**src/rtl/fetch_unit.sv**
```systemverilog
// Instruction-fetch front end: PC register with sequential increment and redirect path,
// feeding a FIFO fetch buffer that hands {pc, instr} pairs to decode over valid/ready.
module fetch_unit #(
  parameter int                  PC_WIDTH     = 64,
  parameter int                  INSTR_WIDTH  = 32,
  parameter logic [PC_WIDTH-1:0] RESET_VECTOR = '0,
  parameter int                  STRIDE       = 4,
  parameter int                  FIFO_DEPTH   = 4
) (
  input  logic                          clk,
  input  logic                          rst_n,
  input  logic                          redirect_valid,
  input  logic [PC_WIDTH-1:0]           redirect_target,
  output logic [PC_WIDTH-1:0]           imem_addr,
  input  logic [INSTR_WIDTH-1:0]        imem_rdata,
  output logic                          out_valid,
  input  logic                          out_ready,
  output logic [PC_WIDTH-1:0]           out_pc,
  output logic [INSTR_WIDTH-1:0]        out_instr,
  output logic [$clog2(FIFO_DEPTH):0]   fifo_count,
  output logic                          misalign_err
);

  localparam int                  PTR_W      = $clog2(FIFO_DEPTH);
  localparam int                  CNT_W      = PTR_W + 1;
  localparam logic [CNT_W-1:0]    DEPTH_CNT  = CNT_W'(FIFO_DEPTH);
  localparam logic [PC_WIDTH-1:0] PC_STEP    = PC_WIDTH'(STRIDE);
  localparam logic [PC_WIDTH-1:0] ALIGN_MASK = PC_WIDTH'(STRIDE - 1);

  logic [PC_WIDTH-1:0]    pc;
  logic [PC_WIDTH-1:0]    buf_pc    [FIFO_DEPTH];
  logic [INSTR_WIDTH-1:0] buf_instr [FIFO_DEPTH];
  logic [PTR_W-1:0]       rd_ptr;
  logic [PTR_W-1:0]       wr_ptr;
  logic [CNT_W-1:0]       count;
  logic                   pop;
  logic                   push;
  logic                   target_misaligned;

  assign imem_addr         = pc;
  assign fifo_count        = count;
  assign out_valid         = (count != '0);
  assign pop               = out_valid & out_ready;
  // A full buffer may still accept a fetch when the head leaves in the same cycle.
  assign push              = !misalign_err && !redirect_valid && ((count < DEPTH_CNT) || pop);
  assign target_misaligned = ((redirect_target & ALIGN_MASK) != '0);
  assign out_pc            = out_valid ? buf_pc[rd_ptr]    : '0;
  assign out_instr         = out_valid ? buf_instr[rd_ptr] : '0;

  always_ff @(posedge clk or negedge rst_n) begin
    if (!rst_n) begin
      pc           <= RESET_VECTOR;
      misalign_err <= 1'b0;
    end else if (redirect_valid) begin
      pc           <= redirect_target;
      misalign_err <= target_misaligned;
    end else if (push) begin
      pc           <= pc + PC_STEP;
    end
  end

  // Redirect flushes by resetting both pointers; the head handshake of that cycle still counts.
  always_ff @(posedge clk or negedge rst_n) begin
    if (!rst_n) begin
      rd_ptr <= '0;
      wr_ptr <= '0;
      count  <= '0;
    end else if (redirect_valid) begin
      rd_ptr <= '0;
      wr_ptr <= '0;
      count  <= '0;
    end else begin
      if (push) wr_ptr <= wr_ptr + PTR_W'(1);
      if (pop)  rd_ptr <= rd_ptr + PTR_W'(1);
      if (push && !pop)      count <= count + CNT_W'(1);
      else if (pop && !push) count <= count - CNT_W'(1);
    end
  end

  always_ff @(posedge clk) begin
    if (push) begin
      buf_pc[wr_ptr]    <= pc;
      buf_instr[wr_ptr] <= imem_rdata;
    end
  end

endmodule

```
**config.mk**
```make
export PLATFORM = asap7
export DESIGN_NAME = fetch_unit
export DESIGN_NICKNAME = d
export VERILOG_FILES = /design/src/rtl/fetch_unit.sv
export SDC_FILE = /design/constraint.sdc
export NUM_CORES = 1
export LEC_CHECK = 0
export BUFFER_PORTS_ARGS = -buffer_cell BUFx2_ASAP7_75t_R
export CAP_MARGIN = 20
export CELL_PAD_IN_SITES_DETAIL_PLACEMENT = 0
export CELL_PAD_IN_SITES_GLOBAL_PLACEMENT = 2
export CORE_UTILIZATION = 35
export CORNER = WC
export DETAILED_ROUTE_END_ITERATION = 8
export PLACE_DENSITY = 0.8
export SYNTH_ARGS = -nofsm -noshare
export SYNTH_HDL_FRONTEND = slang
export SYNTH_SLANG_ARGS = --single-unit
```
**constraint.sdc**
```tcl
# times in ps, capacitances in fF
create_clock -name clk -period 700 [get_ports clk]
set_input_delay 70 -clock clk [delete_from_list [all_inputs] [get_ports clk]]
set_output_delay 70 -clock clk [all_outputs]
set_load 1 [all_outputs]
```
# [Word-level counts from Yosys, hierarchy flattened]
# Memory sizes are Yosys's and may differ from the RTL's.
# Cells that the tools add are included.
[word_totals] regBits=72 rom_bits=0 mem_bits_rw=384 inputBits=100 latch_bits=0 wordCells=41 mem_count=2
[mem_list] memory="buf_pc" words=4 width=64 rd=1 rd_ports_with_merged_regs=0 wr=1 line="31" source="logic [PC_WIDTH-1:0] buf_pc [FIFO_DEPTH];"
[mem_list] memory="buf_instr" words=4 width=32 rd=1 rd_ports_with_merged_regs=0 wr=1 line="32" source="logic [INSTR_WIDTH-1:0] buf_instr [FIFO_DEPTH];"
[op_classes] reduce_logical=14 multipliers=0 n_lt_le_gt_ge=1 add_sub_neg=5 div_mod_pow=0 muxes=13 n_shift=0 n_eq_ne=0 bitwise_logic=1
[ops] op="$mux W64" count=3
[ops] op="$add A64 B3 Y64 const B" count=1
[ops] op="$reduce_bool A64 Y1" count=1
[ops] op="$mux W32" count=1
[ops] op="$mux W3" count=3
[ops] op="$mux W2" count=4
[ops] op="$reduce_bool A3 Y1" count=2
[ops] op="$add A2 B1 Y2 const B" count=2
[ops] op="$logic_and A1 B1 Y1" count=4
[ops] op="$logic_not A1 Y1" count=4
[ops] op="$reduce_bool A2 Y1" count=2
[ops] op="$add A3 B1 Y3 const B" count=1
[ops] op="$lt A3 B3 Y1 const B" count=1
[ops] op="$sub A3 B1 Y3 const B" count=1
[ops] op="$mux W1" count=2
[ops] op="$and A1 B1 Y1" count=1
[ops] op="$logic_or A1 B1 Y1" count=1

# [Depth between registers and ports, before layout]
# Gate-level depths: netlist of run 1.
[logic_depth] ltp_word=9 depth_mapped=9 depth_no_buf=6

# [Worst setup path after synthesis of run 1]
# No wires, ideal clock.
[synth_path] kind="register to register" from="reg pc[4] (netlist: imem_addr[4])" to="reg pc[58] (netlist: imem_addr[58])" path_stages_with_launch=10 setup_slack_ps=141.4 arrival_ps=522.9 setup_time_ps=35.7 required_time_ps=664.3 path_cell_list="DFFASRHQNx1 > BUFx6f > OR5x1 > BUFx3 > OR4x1 > OR3x1 > BUFx6f > OR5x1 > NOR3x1 > AO221x1"
[synth_via] elab_chain_len=3
[synth_rtl] item="start, declared" line="30" source="logic [PC_WIDTH-1:0] pc;"
[synth_rtl] item="start signal, assigned" line="55" source="pc <= redirect_target;"
[synth_rtl] item="start signal, assigned" line="58" source="pc <= pc + PC_STEP;"
[synth_rtl] item="$add A64 B3 Y64" line="58"
[synth_rtl] item="$mux W64" line="57" source="end else if (push) begin"
[synth_rtl] item="$mux W64" line="54" source="end else if (redirect_valid) begin"
# Every way passes these cells. The select of a mux whose other input is x is not followed.
# A chain may end at the register's enable or synchronous reset.

# [Final worst setup path of run 1]
[layout_path] from="reg rd_ptr[0]" to="out out_pc[43]"
[layout_via] elab_chain_len=2
[layout_rtl] item="start, declared" line="33" source="logic [PTR_W-1:0] rd_ptr;"
[layout_rtl] item="start signal, assigned" line="74" source="if (pop) rd_ptr <= rd_ptr + PTR_W'(1);"
[layout_rtl] item="$mem_v2 Z4 W64"
[layout_rtl] item="$mux W64" line="47" source="assign out_pc = out_valid ? buf_pc[rd_ptr] : '0;"
[layout_rtl] item="end, declared" line="18" source="output logic [PC_WIDTH-1:0] out_pc,"
# Every way passes these cells.

==> flow_summary.json, run 1 <==
{
  "root_buffer": "BUFx8",
  "clk_pin_slew_worst_paths_ps": 24,
  "viasPerCell": 7.55,
  "area.growth.synth_to_final_pct": 13.5,
  "setup_viol": 0,
  "final_cell_area_um2": 370,
  "start_util": 0.354,
  "finalHoldViolations": 0,
  "path_common_cell": "BUFx6f",
  "drv_cap": 0,
  "multi_input_area_um2": 157,
  "synth_seq_cells": 456,
  "yosysWarnings": 1,
  "dp.cells": 3032,
  "worstMarginPinSlew_ps": 282,
  "num_rows": 112,
  "cts_tree": "done",
  "syn-cell-area_um2": 326,
  "finalMaxSlewViolations": 0,
  "h-tree-depth": 1,
  "totalWireLength_mm": 8.62,
  "outcome": "completed",
  "drt-pass1-iter-count": 4,
  "max_freq_ghz": 1.54,
  "power_uw": 1970,
  "syn_inst": 2584,
  "slew_headroom": 0.119,
  "drt_iter0_drc": 563,
  "hp-class": "primary input to register",
  "p_int_uw": 1440,
  "grt_overflow_total": 0,
  "cts_setup_buffers": 0,
  "core_area_um2": 921,
  "place.gp.congestion": 0.566,
  "fin_nets": 3050,
  "grt_pass1_wl_mm": 12.8,
  "avgSynthCellArea_um2": 0.126,
  "place_area_um2": 345,
  "worstPathArrival_ps": 581,
  "ir_drop_uv": 1860,
  "dp_hpwl_mm": 5.76,
  "rsz0062_at_grt": "false",
  "p_per_area_nw_per_um2": 5340,
  "grt_pass1_vias": 22200,
  "layout-drive-gt1-share": 0.405,
  "remaining_drc_errors": 0,
  "synth_compound_area_frac": 0.268,
  "die_w_um": 32.5,
  "grt_max_degree": 99,
  "slowest_delay_ps": 107,
  "nFillCells": 4580,
  "path_max_fanout": 76,
  "worstPathRequired_ps": 630,
  "combPwrFrac": 0.257,
  "port_buffers": 264,
  "chipHeight_um": 32.5,
  "fin_cells": 3252,
  "cp_slowest_cell": "DFFASRHQNx1",
  "switching_power_uw": 533,
  "yosysUniqueCellTypes": 31,
  "io_pins": 265,
  "p_seq_frac": 0.494,
  "seq_area_frac_synth": 0.428,
  "fin_crit_ps": 651,
  "die_area_um2": 1060,
  "cp-start-kind": "register",
  "clock_latency_ps": 153,
  "yosys.area_share.simple": 0.215,
  "power_frac_clock": 0.249,
  "yosys.area_share.adder": 0,
  "antenna_left": 0,
  "end_kind": "primary output",
  "cts_buffers": 29,
  "worstSetupPathType": "register to primary output",
  "critical_path.cell_chain": "BUFx6f, BUFx6f, NAND2x1, OA211x2, OA21x2, BUFx2",
  "mostFrequentLayoutCells": "NAND2x1, BUFx2, DFFHQNx1",
  "cts.path.max_buffers": 3,
  "synth_comb_area_leader": "compound AO/OA/AOI/OAI gates",
  "vias": 24500,
  "track_usage": 0.0944,
  "fin_skew_ps": 21.3,
  "leakage_uw": 4.41,
  "yosys.area_share.xor_xnor": 0.000492,
  "wl_per_cell_um": 2.65,
  "insertedDiodeCount": 0,
  "min_period_over_period": 0.930,
  "seqCellArea_um2": 139,
  "setup_tns_ps": 0,
  "sw_frac_of_total": 0.270,
  "cts_sinks": 456
}
-- repair_timing --
action                                 CTS  global route
endpoints found under the hold margin  246             3
gates resized for setup                  0             0
hold buffers                           165             3
-- worst max-delay path: cells and delay by family, from the launching register on --
family	cells	cell delay (ps)
AO/OA/AOI/OAI	2	84
buffers and inverters	3	126
flip-flops	1	107
AND/OR/NAND/NOR	1	54
-- Yosys cell counts --
cell	count	area share
AND2x2	76	0.020
AND3x1	22	0.0059
AND4x1	14	0.0044
AND5x1	6	0.0021
AO21x1	206	0.055
AO221x1	21	0.0094
AO22x1	5	0.0020
AO32x1	26	0.0093
AOI211x1	3	0.0016
AOI21x1	5	0.0018
AOI221x1	1	0.00063
AOI22x1	1	0.00045
BUFx2	220	0.049
BUFx3	3	0.00081
BUFx6f	2	0.00090
DFFASRHQNx1	72	0.084
DFFHQNx1	384	0.34
INVx1	283	0.038
NAND2x1	459	0.12
NOR2x1	93	0.025
NOR3x1	3	0.0015
OA211x2	199	0.071
OA21x2	362	0.11
OAI21x1	6	0.0021
OAI22x1	2	0.00090
OR2x2	22	0.0059
OR3x1	35	0.0094
OR4x1	37	0.012
OR5x1	14	0.0050
TIEHIx1	1	0.00013
XNOR2x2	1	0.00049
-- sequential cells by signal (all words and copies together) (netlist names) --
name          flops
rd_ptr            2
imem_addr        64
wr_ptr            2
buf_pc          256
fifo_count        3
misalign_err      1
buf_instr       128
-- area by class of cell --
| cell class | count | area share |
|---|---|---|
| Multi-Input combinational cell | 1619 | 0.426 |
| Sequential cell | 456 | 0.377 |
| Timing Repair Buffer | 489 | 0.101 |
| Inverter | 283 | 0.0336 |
| Clock buffer | 49 | 0.0316 |
| Tap cell | 281 | 0.0222 |
| Tie cell | 72 | 0.00852 |
| Clock inverter | 3 | 0.000946 |
-- kinds of logic (layout without fill, tap and decap cells) --
logic type / after synthesis / after routing
AOI/OAI and AO/OA: 837 / 837
xor gates and xnor gates: 1 / 1
buffers and inverters: 508 / 824
DFF: 456 / 456
other: 1 / 72
and+or+nand+nor: 781 / 781
-- power by group through the flow --
stage / Sequential (uW) / Clock, uW / Combinational [uW]
6_report: 975 / 492 / 508
5_1_grt: 984 / 516 / 538
4_1_cts: 975 / 498 / 509
3_5_place_dp: 993 / 0 / 493
3_3_place_gp: 991 / 0 / 488
2_1_floorplan: 974 / 0 / 430
-- through the flow --
stage                     setup slack, ps   util  hold WS, ps
after floorplan                       141      -         41.8
after global placement               99.4  0.375         96.0
after detailed placement             86.9  0.375         96.1
after CTS                            48.1  0.401       0.0919
after global routing                 25.5  0.401       0.0864
final                                48.9  0.401         7.12
-- worst paths after layout --
check / endpoint / depth (start not counted) / slack, ps / start
hold / removal: imem_addr[1] / 4 / 7 / redirect_target[1]
max in group asynchronous: imem_addr[55] / 5 / 512 / rst_n
hold reg to reg: buf_instr[1][20] / 2 / 96 / buf_instr[1][20]
min in group asynchronous: imem_addr[1] / 4 / 16 / rst_n
setup / recovery: out_pc[43] / 6 / 49 / rd_ptr[0]
setup reg to reg: imem_addr[58] / 6 / 73 / imem_addr[15]
-- per-layer routing --
layer,global-route usage,routed length [um],up-vias
M5,0.0158,228,2
M2,0.234,3610,13700
M4,0.0210,714,202
M3,0.189,4060,1347
M1,-,-,9287
M6,0,6,0
M7,0,0,-
Note: power is estimated with default switching activity, not from simulation.
==> run 2: changes to the inputs <==
--- a/config.mk
+++ b/config.mk
@@ -7,12 +7,10 @@
 export LEC_CHECK = 0
 export BUFFER_PORTS_ARGS = -buffer_cell BUFx2_ASAP7_75t_R
 export CAP_MARGIN = 20
-export CELL_PAD_IN_SITES_DETAIL_PLACEMENT = 0
-export CELL_PAD_IN_SITES_GLOBAL_PLACEMENT = 2
 export CORE_UTILIZATION = 35
 export CORNER = WC
 export DETAILED_ROUTE_END_ITERATION = 8
-export PLACE_DENSITY = 0.8
+export PLACE_DENSITY = 0.59
 export SYNTH_ARGS = -nofsm -noshare
 export SYNTH_HDL_FRONTEND = slang
 export SYNTH_SLANG_ARGS = --single-unit
==> flow_summary.json, run 2 (synthesis gave the netlist of run 1 again) <==
{
  "outcome": "completed",
  "cts_buffers": 28,
  "power_uw": 2010,
  "dp_hpwl_mm": 5.69,
  "h-tree-depth": 1,
  "min_from": "redirect_target[39]",
  "largest_register_ffs": 256,
  "worstMarginPinSlew_ps": 261,
  "port_buffers": 264,
  "critical_path.cell_chain": "BUFx3, BUFx6f, NAND2x1, OA211x2, OA21x2, BUFx2",
  "worstSetupPathType": "register to primary output",
  "combPwrFrac": 0.254,
  "drv_cap": 0,
  "grt_pass1_wl_mm": 12.7,
  "slew_headroom": 0.186,
  "worst_slack_ps": 23.7,
  "r2r_slack_ps": 75,
  "grt_max_degree": 99,
  "insertedDiodeCount": 0,
  "layout-drive-gt1-share": 0.403,
  "worstPathRequired_ps": 630,
  "ir_drop_uv": 2230,
  "finalHoldViolations": 0,
  "wl_per_cell_um": 2.63,
  "cp-start-kind": "register",
  "place.gp.congestion": 0.574,
  "io_pins": 265,
  "vias": 24800,
  "cts.path.max_buffers": 3,
  "final_cell_area_um2": 371,
  "hold_depth": 4,
  "worstPathArrival_ps": 606,
  "fin_nets": 3043,
  "p_int_uw": 1470,
  "reg2reg_depth": 6,
  "drt-pass1-iter-count": 4,
  "root_buffer": "BUFx8",
  "crit_end": "out_pc[44]",
  "track_usage": 0.0931,
  "mostFrequentLayoutCells": "NAND2x1, BUFx2, DFFHQNx1",
  "power_frac_clock": 0.262,
  "chipHeight_um": 32.5,
  "reg2reg_from": "imem_addr[15]",
  "hp-class": "primary input to register",
  "clk_pin_slew_worst_paths_ps": 25,
  "regMostFlops": "buf_pc",
  "grt_overflow_total": 0,
  "grt_pass1_vias": 22300,
  "drt_iter0_drc": 558,
  "p_seq_frac": 0.484,
  "slowest_delay_ps": 95,
  "switching_power_uw": 539,
  "area.growth.synth_to_final_pct": 13.8,
  "cts_sinks": 456,
  "cp_slowest_cell": "DFFASRHQNx1",
  "antenna_left": 0,
  "totalWireLength_mm": 8.54,
  "whs_ps": 5.85,
  "startpoint": "rd_ptr[0]",
  "layout_commonest_cell": "NAND2x1",
  "finalMaxSlewViolations": 0,
  "setup_tns_ps": 0,
  "end_kind": "primary output",
  "place_area_um2": 345,
  "cts_tree": "done",
  "fin_skew_ps": 20.1,
  "rsz0062_at_grt": "false",
  "die_w_um": 32.5,
  "remaining_drc_errors": 0,
  "viasPerCell": 7.65,
  "start_util": 0.354,
  "p_per_area_nw_per_um2": 5430,
  "setup_viol": 0,
  "num_rows": 112,
  "fin_crit_ps": 676,
  "leakage_uw": 4.42,
  "path_buf_inv": 3,
  "core_area_um2": 921,
  "rr_endpoint": "imem_addr[58]",
  "critPathTopFamily": "buffers and inverters",
  "clock_latency_ps": 151,
  "dp_worst_setup_slack_ps": 98.9,
  "die_area_um2": 1060,
  "min_period_over_period": 0.966,
  "crit_cells": 6,
  "path_max_fanout": 71,
  "sw_frac_of_total": 0.268,
  "max_freq_ghz": 1.48
}
==> run 2: worst reg2reg max path, delay by kind of cell (launching register included) <==
family	cells	stage delay [ps]
flip-flops	1	124
AND/OR/NAND/NOR	5	423
AO/OA/AOI/OAI	1	36
==> run 2: worst min path at each step <==
stage / end / slack (ps)
after detailed placement: buf_instr[3][9] / 96
final: imem_addr[39] / 6
after floorplan: fifo_count[0] / 42
after CTS: imem_addr[19] / 0.3
after global placement: buf_instr[3][30] / 96
after global routing: imem_addr[1] / 0.4
==> run 2: repair_timing <==
item | CTS | global route
hold buffers | 163 | 7
setup buffers | 0 | 0
setup endpoints to repair | 0 | 0
endpoints found under the hold margin | 246 | 7
==> run 2: area by class of cell <==
cell class | count | area [um^2]
clock buffer | 45 | 12.6
clock inverter | 7 | 0.816
fill | 4491 | 550
inverter | 283 | 12.4
multi-input combinational | 1619 | 157
sequential | 456 | 139
tap | 281 | 8.19
tie | 72 | 3.15
timing repair buffer | 483 | 36.7
==> run 2: through the flow <==
step / util / std cells
2_1_floorplan: - / 2655
3_3_place_gp: 0.374 / 3024
3_5_place_dp: 0.374 / 3024
4_1_cts: 0.402 / 3239
5_1_grt: 0.402 / 3246
6_report: 0.402 / 3246
==> run 2: layer usage <==
metal	GRT usage	wire length, um	up-vias
M1	-	-	9274
M2	0.224	3430	13800
M6	0	0	4
M3	0.183	3970	1504
M4	0.0302	917	203
M7	0	2	-
M5	0.0158	227	4
==> run 2: power groups by stage <==
stage | combinational (uW) | clock (uW) | sequential [uW]
floorplan | 430 | 0 | 974
global placement | 487 | 0 | 991
detailed placement | 493 | 0 | 993
CTS | 510 | 533 | 974
global route | 539 | 552 | 982
finish | 510 | 527 | 974
==> run 3: changes to the inputs <==
--- a/config.mk
+++ b/config.mk
@@ -11,6 +11,7 @@
 export CORNER = WC
 export DETAILED_ROUTE_END_ITERATION = 8
 export PLACE_DENSITY = 0.59
+export REMOVE_ABC_BUFFERS = 1
 export SYNTH_ARGS = -nofsm -noshare
 export SYNTH_HDL_FRONTEND = slang
 export SYNTH_SLANG_ARGS = --single-unit
==> flow_summary.json, run 3 (synthesis gave the netlist of run 1 again) <==
{
  "area.growth.synth_to_final_pct": 13.3,
  "worstPathRequired_ps": 630,
  "outcome": "completed",
  "fin_crit_ps": 672,
  "drt-pass1-iter-count": 4,
  "totalWireLength_mm": 8.68,
  "cts_sinks": 456,
  "die_w_um": 32.5,
  "final_cell_area_um2": 369,
  "ir_drop_uv": 2060,
  "drv_cap": 0,
  "finalHoldViolations": 0,
  "root_buffer": "BUFx8",
  "grt_max_degree": 99,
  "cts.path.max_buffers": 3,
  "power_frac_clock": 0.236,
  "hp-class": "primary input to register",
  "worst_slack_ps": 28.5,
  "start_util": 0.354,
  "track_usage": 0.0949,
  "io_pins": 265,
  "port_buffers": 264,
  "worstPathArrival_ps": 602,
  "vias": 24700,
  "finalMaxSlewViolations": 0,
  "num_rows": 112,
  "layout-drive-gt1-share": 0.405,
  "core_area_um2": 921,
  "regMostFlops": "buf_pc",
  "h-tree-depth": 1,
  "layout_commonest_cell": "NAND2x1",
  "fin_nets": 3051,
  "mostFrequentLayoutCells": "NAND2x1, BUFx2, DFFHQNx1",
  "slew_headroom": 0.189,
  "clk_pin_slew_worst_paths_ps": 24,
  "insertedDiodeCount": 0,
  "min_period_over_period": 0.959,
  "p_per_area_nw_per_um2": 5260,
  "cts_buffers": 27,
  "dp_hpwl_mm": 5.85,
  "combPwrFrac": 0.262,
  "clock_latency_ps": 142,
  "largest_register_ffs": 256,
  "end_kind": "primary output",
  "postLayoutCoreUtil": 0.401,
  "place.gp.congestion": 0.565,
  "antenna_left": 0,
  "path_max_fanout": 32,
  "sw_frac_of_total": 0.275,
  "viasPerCell": 7.61,
  "die_area_um2": 1060,
  "wl_per_cell_um": 2.67,
  "max_freq_ghz": 1.49,
  "drt_iter0_drc": 492,
  "grt_pass1_vias": 22200,
  "setup_viol": 0,
  "setup_tns_ps": 0,
  "p_seq_frac": 0.502,
  "grt_pass1_wl_mm": 12.9,
  "fin_skew_ps": 15.6,
  "p_int_uw": 1400,
  "remaining_drc_errors": 0,
  "worstMarginPinSlew_ps": 259,
  "worstSetupPathType": "register to primary output",
  "place_area_um2": 346,
  "leakage_uw": 4.40,
  "grt_overflow_total": 0,
  "power_uw": 1940,
  "rsz0062_at_grt": "false",
  "cts_tree": "done",
  "cp-start-kind": "register",
  "dp_worst_setup_slack_ps": 78.9,
  "chipHeight_um": 32.5,
  "switching_power_uw": 534
}
==> run 3: metrics by stage <==
step,hold slack [ps],instances
after floorplan,41.8,2430
after global placement,95.9,3042
after detailed placement,96.1,3042
after CTS,0.229,3249
after global routing,0.381,3252
final,9.21,3252
==> run 3: final timing paths <==
path,slack (ps),cells past startpoint,end,start
worst max-delay path,28,6,out_pc[23],rd_ptr[0]
worst min-delay path,9,4,imem_addr[0],redirect_target[0]
worst max register to register,60,6,imem_addr[57],imem_addr[5]
worst min register to register,97,2,buf_instr[1][22],buf_instr[1][22]
max in group asynchronous,501,5,imem_addr[0],rst_n
min in group asynchronous,13,4,imem_addr[28],rst_n
==> run 3: power by group through the flow <==
stage | clock (uW) | combinational, uW | sequential, uW
2_1_floorplan | 0 | 441 | 991
3_3_place_gp | 0 | 486 | 992
3_5_place_dp | 0 | 492 | 994
4_1_cts | 464 | 509 | 975
5_1_grt | 482 | 537 | 984
6_report | 458 | 508 | 975
==> run 3: routing by layer <==
| layer | wire length, um | GRT usage | vias to the layer above |
|---|---|---|---|
| M1 | - | - | 9288 |
| M2 | 3470 | 0.228 | 13800 |
| M3 | 4140 | 0.191 | 1438 |
| M4 | 903 | 0.0298 | 172 |
| M5 | 165 | 0.0115 | 0 |
| M6 | 0 | 0 | 0 |
| M7 | 0 | 0 | - |
==> run 3: cell type report <==
type	count	area [um^2]
clock buffers	39	9.99
fillers	4513	552
multi-input cells	1619	157
repair buffers	492	37.5
tie cells	72	3.15
clock inverters	10	1.02
inverters	283	12.4
well taps	281	8.19
flip-flops and latches	456	139
==> run 3: critical path, cell delays in order (launching register included) <==
cell and delay, ps:
DFFASRHQNx1 144, BUFx6f 66, BUFx5 76, NAND2x1 23
OA211x2 55, OA21x2 40, BUFx2 30
==> run 3: repair_timing <==
action,4_1_cts,5_1_grt
setup buffers,0,0
endpoints found under the hold margin,245,3
setup endpoints to repair,0,11
resized for setup,0,1
hold buffers,158,3
